<file path="config.mk">
export PLATFORM = ihp-sg13g2
export DESIGN_NAME = fifo_burst_reader_flat
export DESIGN_NICKNAME = d
export VERILOG_FILES = /design/src/rtl/fifo_burst_reader_pkg.sv /design/src/rtl/fifo_burst_reader_if.sv /design/src/rtl/fifo_burst_reader_skid.sv /design/src/rtl/fifo_burst_reader.sv /design/src/flat_wrapper.sv
export SDC_FILE = /design/constraint.sdc
export NUM_CORES = 1
export LEC_CHECK = 0
export ABC_AREA = 1
export BUFFER_PORTS_ARGS = -buffer_cell sg13g2_buf_1
export CORE_MARGIN = 20
export CORE_UTILIZATION = 55
export DETAILED_ROUTE_END_ITERATION = 7
export MAX_ROUTING_LAYER = Metal4
export PLACE_DENSITY = 0.8
export REMOVE_ABC_BUFFERS = 1
export SETUP_SLACK_MARGIN = 0.1
export SLEW_MARGIN = 20
export SYNTH_ARGS = -nofsm -noshare
export SYNTH_HDL_FRONTEND = slang
export SYNTH_SLANG_ARGS = --single-unit
</file>
<file path="constraint.sdc">
create_clock -name clk -period 1 [get_ports clk]
set_clock_uncertainty 0.05 [all_clocks]
set_input_delay 0.1 -clock clk [delete_from_list [all_inputs] [get_ports clk]]
set_output_delay 0.1 -clock clk [all_outputs]
set_load 0.005 [all_outputs]
</file>
<file path="src/rtl/fifo_burst_reader_pkg.sv">
// -----------------------------------------------------------------------------
// fifo_rd_pkg
// Shared types and constants for the FIFO burst reader.
//   rd_state_e : controller state (IDLE / READ / FLUSH)
//   BUF_DEPTH  : entries in the read-latency absorbing buffer
//   CRW        : width of buffer occupancy / credit values
//   ptr_inc    : modulo-BUF_DEPTH pointer increment
// -----------------------------------------------------------------------------
package fifo_rd_pkg;

    typedef enum logic [1:0] {
        IDLE  = 2'd0,
        READ  = 2'd1,
        FLUSH = 2'd2
    } rd_state_e;

    localparam int BUF_DEPTH = 3;
    localparam int CRW       = 2;

    typedef logic [CRW-1:0] credit_t;

    function automatic logic [1:0] ptr_inc(input logic [1:0] p);
        return (p == 2'd2) ? 2'd0 : p + 2'd1;
    endfunction

endpackage

</file>
<file path="src/rtl/fifo_burst_reader_if.sv">
// -----------------------------------------------------------------------------
// fifo_burst_reader_if
// Bundles the FIFO read port and the downstream valid/ready stream.
//   ren     : FIFO read enable          (reader -> FIFO)
//   empty   : FIFO empty flag           (FIFO -> reader)
//   dataout : FIFO read data, 1 cycle after ren
//   m_valid : downstream data valid     (reader -> consumer)
//   m_data  : downstream data
//   m_ready : downstream ready          (consumer -> reader)
// master = the burst reader, slave = FIFO + consumer side.
// -----------------------------------------------------------------------------
interface fifo_burst_reader_if #(
    parameter int DW = 3
);
    logic          ren;
    logic          empty;
    logic [DW-1:0] dataout;
    logic          m_valid;
    logic [DW-1:0] m_data;
    logic          m_ready;

    modport master (
        output ren,
        input  empty,
        input  dataout,
        output m_valid,
        output m_data,
        input  m_ready
    );

    modport slave (
        input  ren,
        output empty,
        output dataout,
        input  m_valid,
        input  m_data,
        output m_ready
    );
endinterface

</file>
<file path="src/rtl/fifo_burst_reader_skid.sv">
// -----------------------------------------------------------------------------
// rd_skid_buf
// 3-entry circular buffer holding words returned by the FIFO.
//   clk, rst : clock, asynchronous active-low reset
//   push/din : write din at the tail
//   pop      : drop the head word
//   occ      : current occupancy (0..3)
//   head     : word at the head (meaningful when occ != 0)
// Storage is not reset; only pointers and occupancy are.
// -----------------------------------------------------------------------------
module rd_skid_buf
    import fifo_rd_pkg::*;
#(
    parameter int DW = 3
) (
    input  logic          clk,
    input  logic          rst,
    input  logic          push,
    input  logic [DW-1:0] din,
    input  logic          pop,
    output credit_t       occ,
    output logic [DW-1:0] head
);

    logic [DW-1:0] mem [BUF_DEPTH];
    logic [1:0]    wr_ptr;
    logic [1:0]    rd_ptr;

    always_ff @(posedge clk) begin
        if (push) begin
            mem[wr_ptr] <= din;
        end
    end

    always_ff @(posedge clk or negedge rst) begin
        if (!rst) begin
            wr_ptr <= 2'd0;
            rd_ptr <= 2'd0;
            occ    <= '0;
        end else begin
            if (push) wr_ptr <= ptr_inc(wr_ptr);
            if (pop)  rd_ptr <= ptr_inc(rd_ptr);
            case ({push, pop})
                2'b10:   occ <= occ + credit_t'(1);
                2'b01:   occ <= occ - credit_t'(1);
                default: occ <= occ;
            endcase
        end
    end

    assign head = mem[rd_ptr];

endmodule

</file>
<file path="src/rtl/fifo_burst_reader.sv">
// -----------------------------------------------------------------------------
// fifo_burst_reader
// Drains burst_len words from a FIFO read port and forwards them on a
// valid/ready stream at full throughput, absorbing the FIFO's one-cycle read
// latency in a 3-entry buffer.
//   clk       : clock, rising edge
//   rst       : asynchronous active-low reset
//   start     : burst request pulse, sampled in IDLE only
//   burst_len : words to read, sampled with start
//   busy      : burst active (drops in the cycle done is high)
//   done      : one-cycle completion pulse
//   word_cnt  : words delivered in the current / last burst
//   bus       : FIFO read port + downstream stream (master modport)
// -----------------------------------------------------------------------------
module fifo_burst_reader
    import fifo_rd_pkg::*;
#(
    parameter int DW   = 3,
    parameter int LENW = 4
) (
    input  logic                clk,
    input  logic                rst,
    input  logic                start,
    input  logic [LENW-1:0]     burst_len,
    output logic                busy,
    output logic                done,
    output logic [LENW-1:0]     word_cnt,
    fifo_burst_reader_if.master bus
);

    rd_state_e     state_q;
    rd_state_e     state_d;
    logic [LENW-1:0] remaining_q;
    logic          inflight_p1;
    logic          zero_done_q;
    credit_t       occ;
    logic [DW-1:0] head;
    logic [2:0]    credit_sum;
    logic          hs;
    logic          flush_done;
    logic          start_burst;
    logic          start_zero;

    // Words already buffered plus the one in flight must leave room for the
    // word a new ren would return; this is what prevents buffer overflow.
    assign credit_sum  = {1'b0, occ} + {2'b00, inflight_p1};
    assign hs          = bus.m_valid && bus.m_ready;
    assign flush_done  = (state_q == FLUSH) && (occ == '0) && !inflight_p1;
    assign start_burst = (state_q == IDLE) && start && (burst_len != '0);
    assign start_zero  = (state_q == IDLE) && start && (burst_len == '0);

    // FSM state register
    always_ff @(posedge clk or negedge rst) begin
        if (!rst) state_q <= IDLE;
        else      state_q <= state_d;
    end

    // FSM next state
    always_comb begin
        state_d = state_q;
        case (state_q)
            IDLE:    if (start_burst)          state_d = READ;
            READ:    if (remaining_q == '0)    state_d = FLUSH;
            FLUSH:   if (flush_done)           state_d = IDLE;
            default:                           state_d = IDLE;
        endcase
    end

    // FSM outputs; ren depends only on registered state and empty, never on
    // m_ready, so the FIFO side has no combinational path from downstream.
    always_comb begin
        bus.ren     = (state_q == READ) && !bus.empty && (remaining_q != '0) &&
                      (credit_sum < 3'd3);
        busy        = (state_q != IDLE) && !flush_done;
        done        = flush_done || zero_done_q;
        bus.m_valid = (occ != '0);
        bus.m_data  = bus.m_valid ? head : '0;
    end

    // Stage p1: read issued last cycle, dataout valid now
    always_ff @(posedge clk or negedge rst) begin
        if (!rst) begin
            remaining_q <= '0;
            inflight_p1 <= 1'b0;
            zero_done_q <= 1'b0;
            word_cnt    <= '0;
        end else begin
            inflight_p1 <= bus.ren;
            zero_done_q <= start_zero;
            if (start_burst)  remaining_q <= burst_len;
            else if (bus.ren) remaining_q <= remaining_q - LENW'(1);
            if ((state_q == IDLE) && start) word_cnt <= '0;
            else if (hs)                    word_cnt <= word_cnt + LENW'(1);
        end
    end

    // Stage p2: word captured in the buffer, presented downstream
    rd_skid_buf #(.DW(DW)) u_buf (
        .clk  (clk),
        .rst  (rst),
        .push (inflight_p1),
        .din  (bus.dataout),
        .pop  (hs),
        .occ  (occ),
        .head (head)
    );

endmodule

</file>
<file path="src/flat_wrapper.sv">
// flat-port wrapper written by rule: the top's interface ports become plain ports
module fifo_burst_reader_flat import fifo_rd_pkg::*;
#(
    parameter int DW   = 3,
    parameter int LENW = 4
)
  (clk, rst, start, burst_len, busy, done, word_cnt, bus_ren, bus_empty, bus_dataout, bus_m_valid, bus_m_data, bus_m_ready);
  fifo_burst_reader_if #(.DW(DW)) bus_i ();
  input  logic clk;
  input  logic rst;
  input  logic start;
  input  logic [LENW-1:0] burst_len;
  output logic busy;
  output logic done;
  output logic [LENW-1:0] word_cnt;
  output wire logic [$bits(bus_i.ren)-1:0] bus_ren;
  input wire logic [$bits(bus_i.empty)-1:0] bus_empty;
  input wire logic [$bits(bus_i.dataout)-1:0] bus_dataout;
  output wire logic [$bits(bus_i.m_valid)-1:0] bus_m_valid;
  output wire logic [$bits(bus_i.m_data)-1:0] bus_m_data;
  input wire logic [$bits(bus_i.m_ready)-1:0] bus_m_ready;
  assign bus_ren = bus_i.ren;
  assign bus_i.empty = bus_empty;
  assign bus_i.dataout = bus_dataout;
  assign bus_m_valid = bus_i.m_valid;
  assign bus_m_data = bus_i.m_data;
  assign bus_i.m_ready = bus_m_ready;
  fifo_burst_reader #(.DW(DW), .LENW(LENW)) u_core (.clk(clk), .rst(rst), .start(start), .burst_len(burst_len), .busy(busy), .done(done), .word_cnt(word_cnt), .bus(bus_i));
endmodule
</file>
==> results_dict.tcl, run 1 <==
set metrics [dict create \
    viasPerCell 6.07 \
    drt-wirelength-per-cell_um 25.3 \
    core-area_um2 4010 \
    synth_top_area_share_pct 54.1 \
    grt_pass1_vias 1299 \
    insertion_delay_ns 0.22 \
    drtIter0Drc 149 \
    start_util_pct 61.1 \
    dieArea_um2 11400 \
    drv_cap 0 \
    hold_slack_ns 0.0402 \
    crit_required_ns 1.04 \
    violations "negative setup slack" \
    cts_root_buffer "buf_2" \
    final.setup.tns_ns -0.698 \
    dr_wl_metal3_mm 2.23 \
    rows 16 \
    syn-cell-area_um2 2450 \
    fp.dieH_um 107 \
    routabilityCongestion 0.642 \
    final-setup-viol-count 12 \
    ir_drop_mv 14.8 \
    wl_metal2_mm 3.20 \
    critPathKind "flop to flop" \
    mostFrequentLayoutCell "buf_1" \
    synth.distinct_cells 23 \
    grt_use_total_pct 9.34 \
    num_vias 1506 \
    ant_nets 0 \
    drt_wl_total_mm 6.28 \
    cts_sinks 27 \
    synth_top_area_cell "dfrbpq_1" \
    metal4_length_um 843 \
    ys_warn_count 1 \
    ioPinCount 23 \
    clk_pin_slew_ns 0.09 \
    taps 0 \
    drive_gt1_share_pct 32.3 \
    leakage_nw 68.8 \
    layout_setup_ws_ns -0.0969 \
    hpwl_mm 3.40 \
    drtPass1Iterations 4 \
    antenna_found_initial 0 \
    seqCellArea_um2 1340 \
    rsz0062_at_grt "yes" \
    place_inst 198 \
    grt_pass1_wl_mm 8.15 \
    synth_cells 162 \
    cts_tree "done" \
    status "finished with violations" \
    num_antenna_cells 0 \
    relSlewSlack_pct 93.2 \
    grt_max_degree 9 \
    fin_crit_sh_pct 110 \
    path_max_fanout 4 \
    layout_min_cycle_time_ns 1.10 \
    final_cell_mix "buf_1 (48), nand2_1 (30), buf_2 (26), dfrbpq_1 (18), nand2_2 (16)" \
    pre_cts_ws_ns 0.0109 \
    cp.arrival_ns 1.14 \
    maxSlewViolCount 0 \
    overflow 0 \
    startpoint_type "flop" \
    worstHoldPathType "input pin to flop" \
    synth_area_leaders "dfrbpq_1 (54%), nand2_1 (13%), o21ai_1 (5.6%), nand3_1 (5.2%), inv_1 (4.0%)" \
    end_kind "flop" \
    layout.cells.non_filler 248 \
    synth_seq_area_share_pct 54.1 \
    power.density_nw_per_um2 1390 \
    hold_viol 0 \
    synth_ff_type "dfrbpq_1" \
    power.total_w 0.00462 \
    postCtsHoldBufs 0 \
    drv_fanout 0 \
    multi_input_area_um2 1080 \
    syn_to_final_growth_pct 35.8 \
    num-nets-final 261 \
    yosys_register_bits 27 \
    io_buffers 22 \
    fmax_mhz 912 \
    dieWidth_um 107 \
    cts.path.max_buffers 2 \
    htree_levels 2 \
    cts_buffers 5 \
    syn_avg_cell_area_um2 15.1 \
    tightest_slew_ns 0.172 \
    fillCellCount 149 \
    drc 0 \
]
[where the power goes]
| group | total, W | switching (W) | internal [W] |
|---|---|---|---|
| clock network | 0.000332 | 0.000228 | 0.000104 |
| logic | 0.00189 | 0.000998 | 0.000895 |
| registers | 0.00240 | 0.000264 | 0.00213 |
| total | 0.00462 | 0.00149 | 0.00313 |
[worst paths after layout]
| path | cells past startpoint | slack [ns] | startpoint | to |
|---|---|---|---|---|
| max | 7 | -0.1 | u_core.u_buf.occ[1] | u_core.word_cnt[2] |
| min | 3 | 0.04 | bus_dataout[0] | u_core.u_buf.mem[0][0] |
| max reg2reg | 7 | -0.1 | u_core.u_buf.occ[1] | u_core.word_cnt[2] |
| max in group asynchronous | 2 | 0.56 | rst | u_core.u_buf.rd_ptr[1] |
| min reg2reg | 2 | 0.26 | u_core.u_buf.mem[2][1] | u_core.u_buf.mem[2][1] |
| min in group asynchronous | 1 | 0.12 | rst | u_core.u_buf.occ[1] |
[cell usage after synthesis, types with 2 or more instances]
library cell	n
a21oi_1	2
a22oi_1	2
buf_1	2
dfrbpq_1	27
inv_1	18
nand2_1	44
nand2_2	2
nand2b_1	3
nand3_1	14
nor2_1	10
nor2_2	3
nor2b_1	5
nor3_1	2
o21ai_1	15
xnor2_1	5
[critical path: stages (launching register included)]
cell      delay [ns]
dfrbpq_2        0.25
nor2_2          0.07
buf_2           0.09
nor2_2          0.10
nand2_2         0.10
nor2b_2         0.11
o21ai_1         0.10
nor2b_1         0.09
[layout make-up]
type,instances,share of cell area [%]
clock buffers,5,1.37
repair buffers,75,19.9
inverters,19,3.66
clock inverters,1,0.164
multi-input cells,112,32.6
flip-flops and latches,27,40.3
tie cells,9,1.97
[layer usage]
layer   part of all wire, %  global-route usage [%]  up-vias
Metal5                    0                       -        -
Metal4                   13                   0.218        0
Metal3                   36                    8.42      135
Metal2                   51                    19.7      668
Metal1                    -                       -      703
[state kept, by name, indices dropped and copies added (netlist names)]
| register | count |
|---|---|
| u_core.u_buf.mem | 9 |
| u_core.state_q | 2 |
| u_core.u_buf.rd_ptr | 2 |
| u_core.u_buf.occ | 2 |
| u_core.zero_done_q | 1 |
| u_core.remaining_q | 4 |
| u_core.u_buf.wr_ptr | 2 |
| u_core.inflight_p1 | 1 |
| u_core.word_cnt | 4 |
[metrics by stage]
stage	utilization, %	area, um^2
floorplan	-	2470
global placement	67.5	2700
detailed placement	67.5	2700
CTS	76.8	3080
global route	82.9	3320
finish	82.9	3320
[cells by family (layout without fill, tap and decap cells)]
logic type      after synthesis  count (layout)  synth area share (%)
other cells                   1               9                 0.297
compound gates               20              20                  7.79
mux                           1               1                 0.742
xor+xnor                      5               5                  2.97
simple gates                 86              86                  28.6
flops                        27              27                  54.1
buf+inv                      22             100                  5.49
[timing repair]
item                                   CTS  global route
gates cloned                             0             0
setup endpoints to repair               20            31
setup buffers                           28            16
gates resized for setup                 38            30
pin swaps                               15            20
endpoints found under the hold margin    0             0
(Power assumes the default switching activity.)
==> run 2: changes to the inputs <==
- PLACE_DENSITY: 0.8 -> 0.79
- SYNTH_HIERARCHICAL: not set -> 1
==> results_dict.tcl, run 2 <==
set metrics [dict create \
    ys_warn_count 5 \
    synth_area_leaders "dfrbpq_1 (53%), nand2_1 (14%), nand3_1 (8.3%), o21ai_1 (5.4%), inv_1 (5.2%)" \
    cts_sinks 27 \
    tightest_slew_ns 0.205 \
    rsz0062_at_grt "yes" \
    hold_slack_ns 0.0432 \
    pre_cts_ws_ns -0.00999 \
    drv_cap 0 \
    path_delay_family "flip-flops" \
    start_util_pct 58.2 \
    drc 0 \
    layout_min_cycle_time_ns 1.05 \
    drtPass1Iterations 4 \
    largest_reg_flops 9 \
    synth_common_cells "nand2_1 (49), dfrbpq_1 (27), inv_1 (24)" \
    drive_gt1_share_pct 26.1 \
    core-area_um2 4320 \
    grt_use_total_pct 8.73 \
    syn-cell-area_um2 2510 \
    path_max_fanout 3 \
    antenna_found_initial 0 \
    startpoint_type "flop" \
    ant_nets 0 \
    final.setup.tns_ns -0.142 \
    crit_chain "inv_4 > nor2_2 > nand3_1 > inv_1 > a21oi_1 > buf_2" \
    drt_wl_total_mm 5.57 \
    power.density_nw_per_um2 1400 \
    final-setup-viol-count 7 \
    cts.path.max_buffers 2 \
    mostFrequentLayoutCell "buf_1" \
    crit_buf_inv 3 \
    reg2reg_depth 9 \
    leakage_nw 86.2 \
    multi_input_area_um2 1100 \
    dieWidth_um 108 \
    final_cell_mix "buf_1 (48), nand2_1 (38), nand3_1 (23), buf_2 (20), inv_1 (20)" \
    cp.arrival_ns 0.90 \
    fp.dieH_um 108 \
    grt_pass1_wl_mm 7.86 \
    ir_drop_mv 9.67 \
    syn_to_final_growth_pct 32.6 \
    htree_levels 2 \
    whs_path_depth 3 \
    num_antenna_cells 0 \
    rows 17 \
    critPathKind "flop to output port" \
    cts_tree "done" \
    p_int_w 0.00317 \
    relSlewSlack_pct 91.8 \
    end_kind "output port" \
    regMostFlops "u_core/u_buf/mem" \
    layout_setup_ws_ns -0.0490 \
    grt_max_degree 9 \
    clk_pin_slew_ns 0.07 \
    maxSlewViolCount 0 \
    insertion_delay_ns 0.20 \
    synth.distinct_cells 20 \
    hpwl_mm 3.45 \
    num_vias 1467 \
    post-synth-top-count-cell "nand2_1" \
    dieArea_um2 11600 \
    overflow 0 \
    fmax_mhz 953 \
    violations "negative setup slack" \
    ioPinCount 23 \
    slowest_stage "dfrbpq_2" \
    fin_crit_sh_pct 105 \
    hold_viol 0 \
    seq_power_share_pct 52.0 \
    status "finished with violations" \
    synth_cells 176 \
    worstHoldPathType "input pin to flop" \
    synth_ff_type "dfrbpq_1" \
    viasPerCell 5.71 \
    postCtsHoldBufs 0 \
    synth_top_area_cell "dfrbpq_1" \
    taps 0 \
    reg_top3 "u_core/u_buf/mem: 9 flops, u_core/remaining_q: 4 flops, u_core/word_cnt: 4 flops" \
    sw_frac_of_total_pct 31.9 \
    cts_buffers 5 \
    clkPwrFrac_pct 6.8 \
    fillCellCount 177 \
    seqCellArea_um2 1340 \
    critPathMaxStageDelay_ns 0.23 \
    drtIter0Drc 112 \
    combPwrFrac_pct 41.2 \
    cp_num_cells 6 \
    drt-wirelength-per-cell_um 21.7 \
    synth_top_area_share_pct 52.7 \
    grt_pass1_vias 1333 \
    cts_root_buffer "buf_2" \
    yosys_register_bits 27 \
    synth_seq_area_share_pct 52.7 \
    routabilityCongestion 0.600 \
    syn_avg_cell_area_um2 14.3 \
    crit_required_ns 0.85 \
    num-nets-final 270 \
    p_sw_w 0.00148 \
    drv_fanout 0 \
    io_buffers 22 \
]
## run 2: layer usage
metal | GRT usage (%) | up-vias | wire length [um]
Metal2 | 17.3 | 641 | 2900
Metal4 | 0.130 | 0 | 619
Metal3 | 8.72 | 96 | 2050
Metal5 | - | - | 0
Metal1 | - | 730 | -
## run 2: worst min-delay path: stages
cell and delay [ns]:
buf_1 0.05, inv_1 0.06, o21ai_1 0.06
## run 2: final timing paths
check,from,end,slack [ns]
hold reg to reg,u_core/u_buf/mem[1][1],u_core/u_buf/mem[1][1],0.25
setup / recovery,u_core/state_q[1],busy,-0.05
min in group asynchronous,rst,u_core/remaining_q[0],0.09
max in group asynchronous,rst,u_core/u_buf/rd_ptr[0],0.53
hold / removal,bus_dataout[1],u_core/u_buf/mem[1][1],0.04
setup reg to reg,u_core/state_q[1],u_core/state_q[1],-0.04
## run 2: power by group through the flow
stage	registers, W	clock network [W]	logic (W)
5_1_grt	0.00245	0.000366	0.00212
4_1_cts	0.00238	0.000327	0.00151
3_5_place_dp	0.00239	0	0.00129
3_3_place_gp	0.00237	0	0.00123
2_1_floorplan	0.00233	0	0.000880
6_report	0.00242	0.000318	0.00192
## run 2: what timing repair did
item,4_1_cts,5_1_grt
hold endpoints to repair,0,0
setup buffers,21,13
pin swaps,8,18
endpoints found under the setup margin,17,27
cloned,0,0
gates resized for setup,22,38
## run 2: area by class of cell
type	count	area share, %
clock inverter	1	0.163
sequential	27	40.2
timing repair buffer	69	18.3
inverter	26	5.07
clock buffer	5	1.36
tie	9	1.96
multi-input combinational	120	33.0
## run 2: stage by stage
stage               power (W)  std cells  utilization [%]  instance area [um^2]
floorplan             0.00321        182                -                  2550
CTS                   0.00422        244             71.4                  3080
global placement      0.00360        217             65.1                  2810
global route          0.00494        257             77.1                  3330
finish                0.00466        257             77.1                  3330
detailed placement    0.00368        217             65.1                  2810
## run 2: kinds of logic (layout without fill, tap and decap cells)
kind of cell,count (synthesis),count (layout),synth area share (%)
simple gates,101,101,32.7
buf+inv,28,101,6.65
flops,27,27,52.7
compound gates,16,16,5.78
xor+xnor,2,2,1.16
other cells,1,9,0.289
mux,1,1,0.723
==> run 3: changes to the inputs <==
--- a/config.mk
+++ b/config.mk
@@ -9,3 +9,3 @@
 export BUFFER_PORTS_ARGS = -buffer_cell sg13g2_buf_1
-export CORE_MARGIN = 20
+export CORE_MARGIN = 18
 export CORE_UTILIZATION = 55
==> constraint.sdc (replaced) <==
create_clock -name clk -period 1.1 [get_ports clk]
set_clock_uncertainty 0.05 [all_clocks]
set_input_delay 0.22 -clock clk [delete_from_list [all_inputs] [get_ports clk]]
set_output_delay 0.22 -clock clk [all_outputs]
set_load 0.005 [all_outputs]
==> results_dict.tcl, run 3 (synthesized netlist as in run 2, its figures left out) <==
set metrics [dict create \
    multi_input_area_um2 1100 \
    layout_setup_ws_ns -0.0319 \
    ir_drop_mv 9.58 \
    largest_reg_flops 9 \
    seqCellArea_um2 1340 \
    layout.cells.non_filler 261 \
    grt_use_total_pct 8.67 \
    worstHoldPathType "input pin to flop" \
    power.density_nw_per_um2 1270 \
    drtIter0Drc 86 \
    place_inst 215 \
    drt_wl_total_mm 5.10 \
    final-setup-viol-count 7 \
    end_kind "output port" \
    cts_root_buffer "buf_2" \
    mostFrequentLayoutCell "buf_1" \
    final.setup.tns_ns -0.157 \
    power.total_w 0.00427 \
    insertion_delay_ns 0.21 \
    core-area_um2 4320 \
    drt-wirelength-per-cell_um 19.5 \
    drv_fanout 0 \
    cp.arrival_ns 0.86 \
    cts_buffers 5 \
    overflow 0 \
    relSlewSlack_pct 92.3 \
    taps 0 \
    hpwl_mm 3.37 \
    ioPinCount 23 \
    leakage_nw 83.9 \
    critPathKind "flop to output port" \
    crit_required_ns 0.83 \
    start_util_pct 58.2 \
    final_cell_mix "buf_1 (53), nand2_1 (35), nand3_1 (23), inv_1 (19)" \
    use_metal3_pct 9.43 \
    reg_top3 "u_core/u_buf/mem: 9 flops, u_core/remaining_q: 4 flops, u_core/word_cnt: 4 flops" \
    ant_nets 0 \
    top_usage_layer "Metal2" \
    grt_max_degree 9 \
    rows 17 \
    regMostFlops "u_core/u_buf/mem" \
    fin_crit_sh_pct 103 \
    tightest_slew_ns 0.193 \
    violations "negative setup slack" \
    metal2_usage_pct 16.3 \
    cts_tree "done" \
    routabilityCongestion 0.608 \
    utilization_pct 77.8 \
    layout_min_cycle_time_ns 1.13 \
    hold_viol 0 \
    htree_levels 2 \
    num_antenna_cells 0 \
    drc 0 \
    grt_use_metal4_pct 0 \
    num_vias 1401 \
    fmax_mhz 883 \
    dieWidth_um 104 \
    rsz0062_at_grt "yes" \
    status "finished with violations" \
    cts_sinks 27 \
    maxSlewViolCount 0 \
    fillCellCount 178 \
    drive_gt1_share_pct 26.1 \
    cts.path.max_buffers 2 \
    drv_cap 0 \
    viasPerCell 5.37 \
    io_buffers 22 \
    syn_to_final_growth_pct 33.8 \
    antenna_found_initial 0 \
    clk_pin_slew_ns 0.08 \
    postCtsHoldBufs 0 \
    grt_pass1_vias 1285 \
    grt_pass1_wl_mm 7.44 \
    path_max_fanout 3 \
    num-nets-final 274 \
    startpoint_type "flop" \
    drtPass1Iterations 4 \
    dieArea_um2 10700 \
    fp.dieH_um 104 \
    pre_cts_ws_ns 0.0855 \
]
==> run 3: critical path: stages, from the launching register on <==
cell and delay, ns:
dfrbpq_2 0.21, buf_1 0.07, buf_2 0.08, nor2_2 0.07, buf_2 0.11, nor2b_1 0.04
buf_2 0.08
==> run 3: timing repair <==
action                                  4_1_cts  5_1_grt
gates cloned                                  0        0
pin swaps                                     7       18
setup buffers                                16       24
endpoints found under the setup margin       13       28
resized for setup                            25       33
endpoints found under the hold margin         0        0
==> run 3: worst paths after layout <==
| path | end | slack [ns] | startpoint | depth (start not counted) |
|---|---|---|---|---|
| worst max-delay path | bus_m_data[1] | -0.03 | u_core/u_buf/occ[0] | 6 |
| worst min-delay path | u_core/u_buf/mem[0][2] | 0.15 | bus_dataout[2] | 3 |
| worst max register to register | u_core/u_buf/rd_ptr[1] | -0.02 | u_core/u_buf/rd_ptr[0] | 10 |
| worst min register to register | u_core/u_buf/mem[2][2] | 0.26 | u_core/u_buf/mem[2][2] | 2 |
| max in group asynchronous | u_core/remaining_q[0] | 0.52 | rst | 2 |
| min in group asynchronous | u_core/state_q[0] | 0.21 | rst | 1 |
==> run 3: cell type report <==
cell class                      instances  area share, %
Multi-Input combinational cell        120           32.7
Tie cell                                9           1.94
Inverter                               26           4.97
Clock inverter                          1          0.162
Clock buffer                            5           1.35
Timing Repair Buffer                   73           19.1
Sequential cell                        27           39.8
==> run 3: metrics by stage <==
step / hold WS, ns / cell area (um^2)
2_1_floorplan: 0.218 / 2550
3_3_place_gp: 0.230 / 2800
3_5_place_dp: 0.237 / 2800
4_1_cts: 0.154 / 3030
5_1_grt: 0.134 / 3360
6_report: 0.155 / 3360
==> run 3: routing by layer <==
| metal | share of wire (%) | routed length, um |
|---|---|---|
| Metal5 | 0 | 0 |
| Metal4 | 3.2 | 163 |
| Metal3 | 41 | 2070 |
| Metal2 | 56 | 2870 |
==> run 3: where the power goes <==
part	switching, W	total (W)	internal (W)
registers	0.000214	0.00217	0.00196
clock network	0.000196	0.000291	0.0000943
logic	0.000924	0.00180	0.000879
total	0.00133	0.00427	0.00293
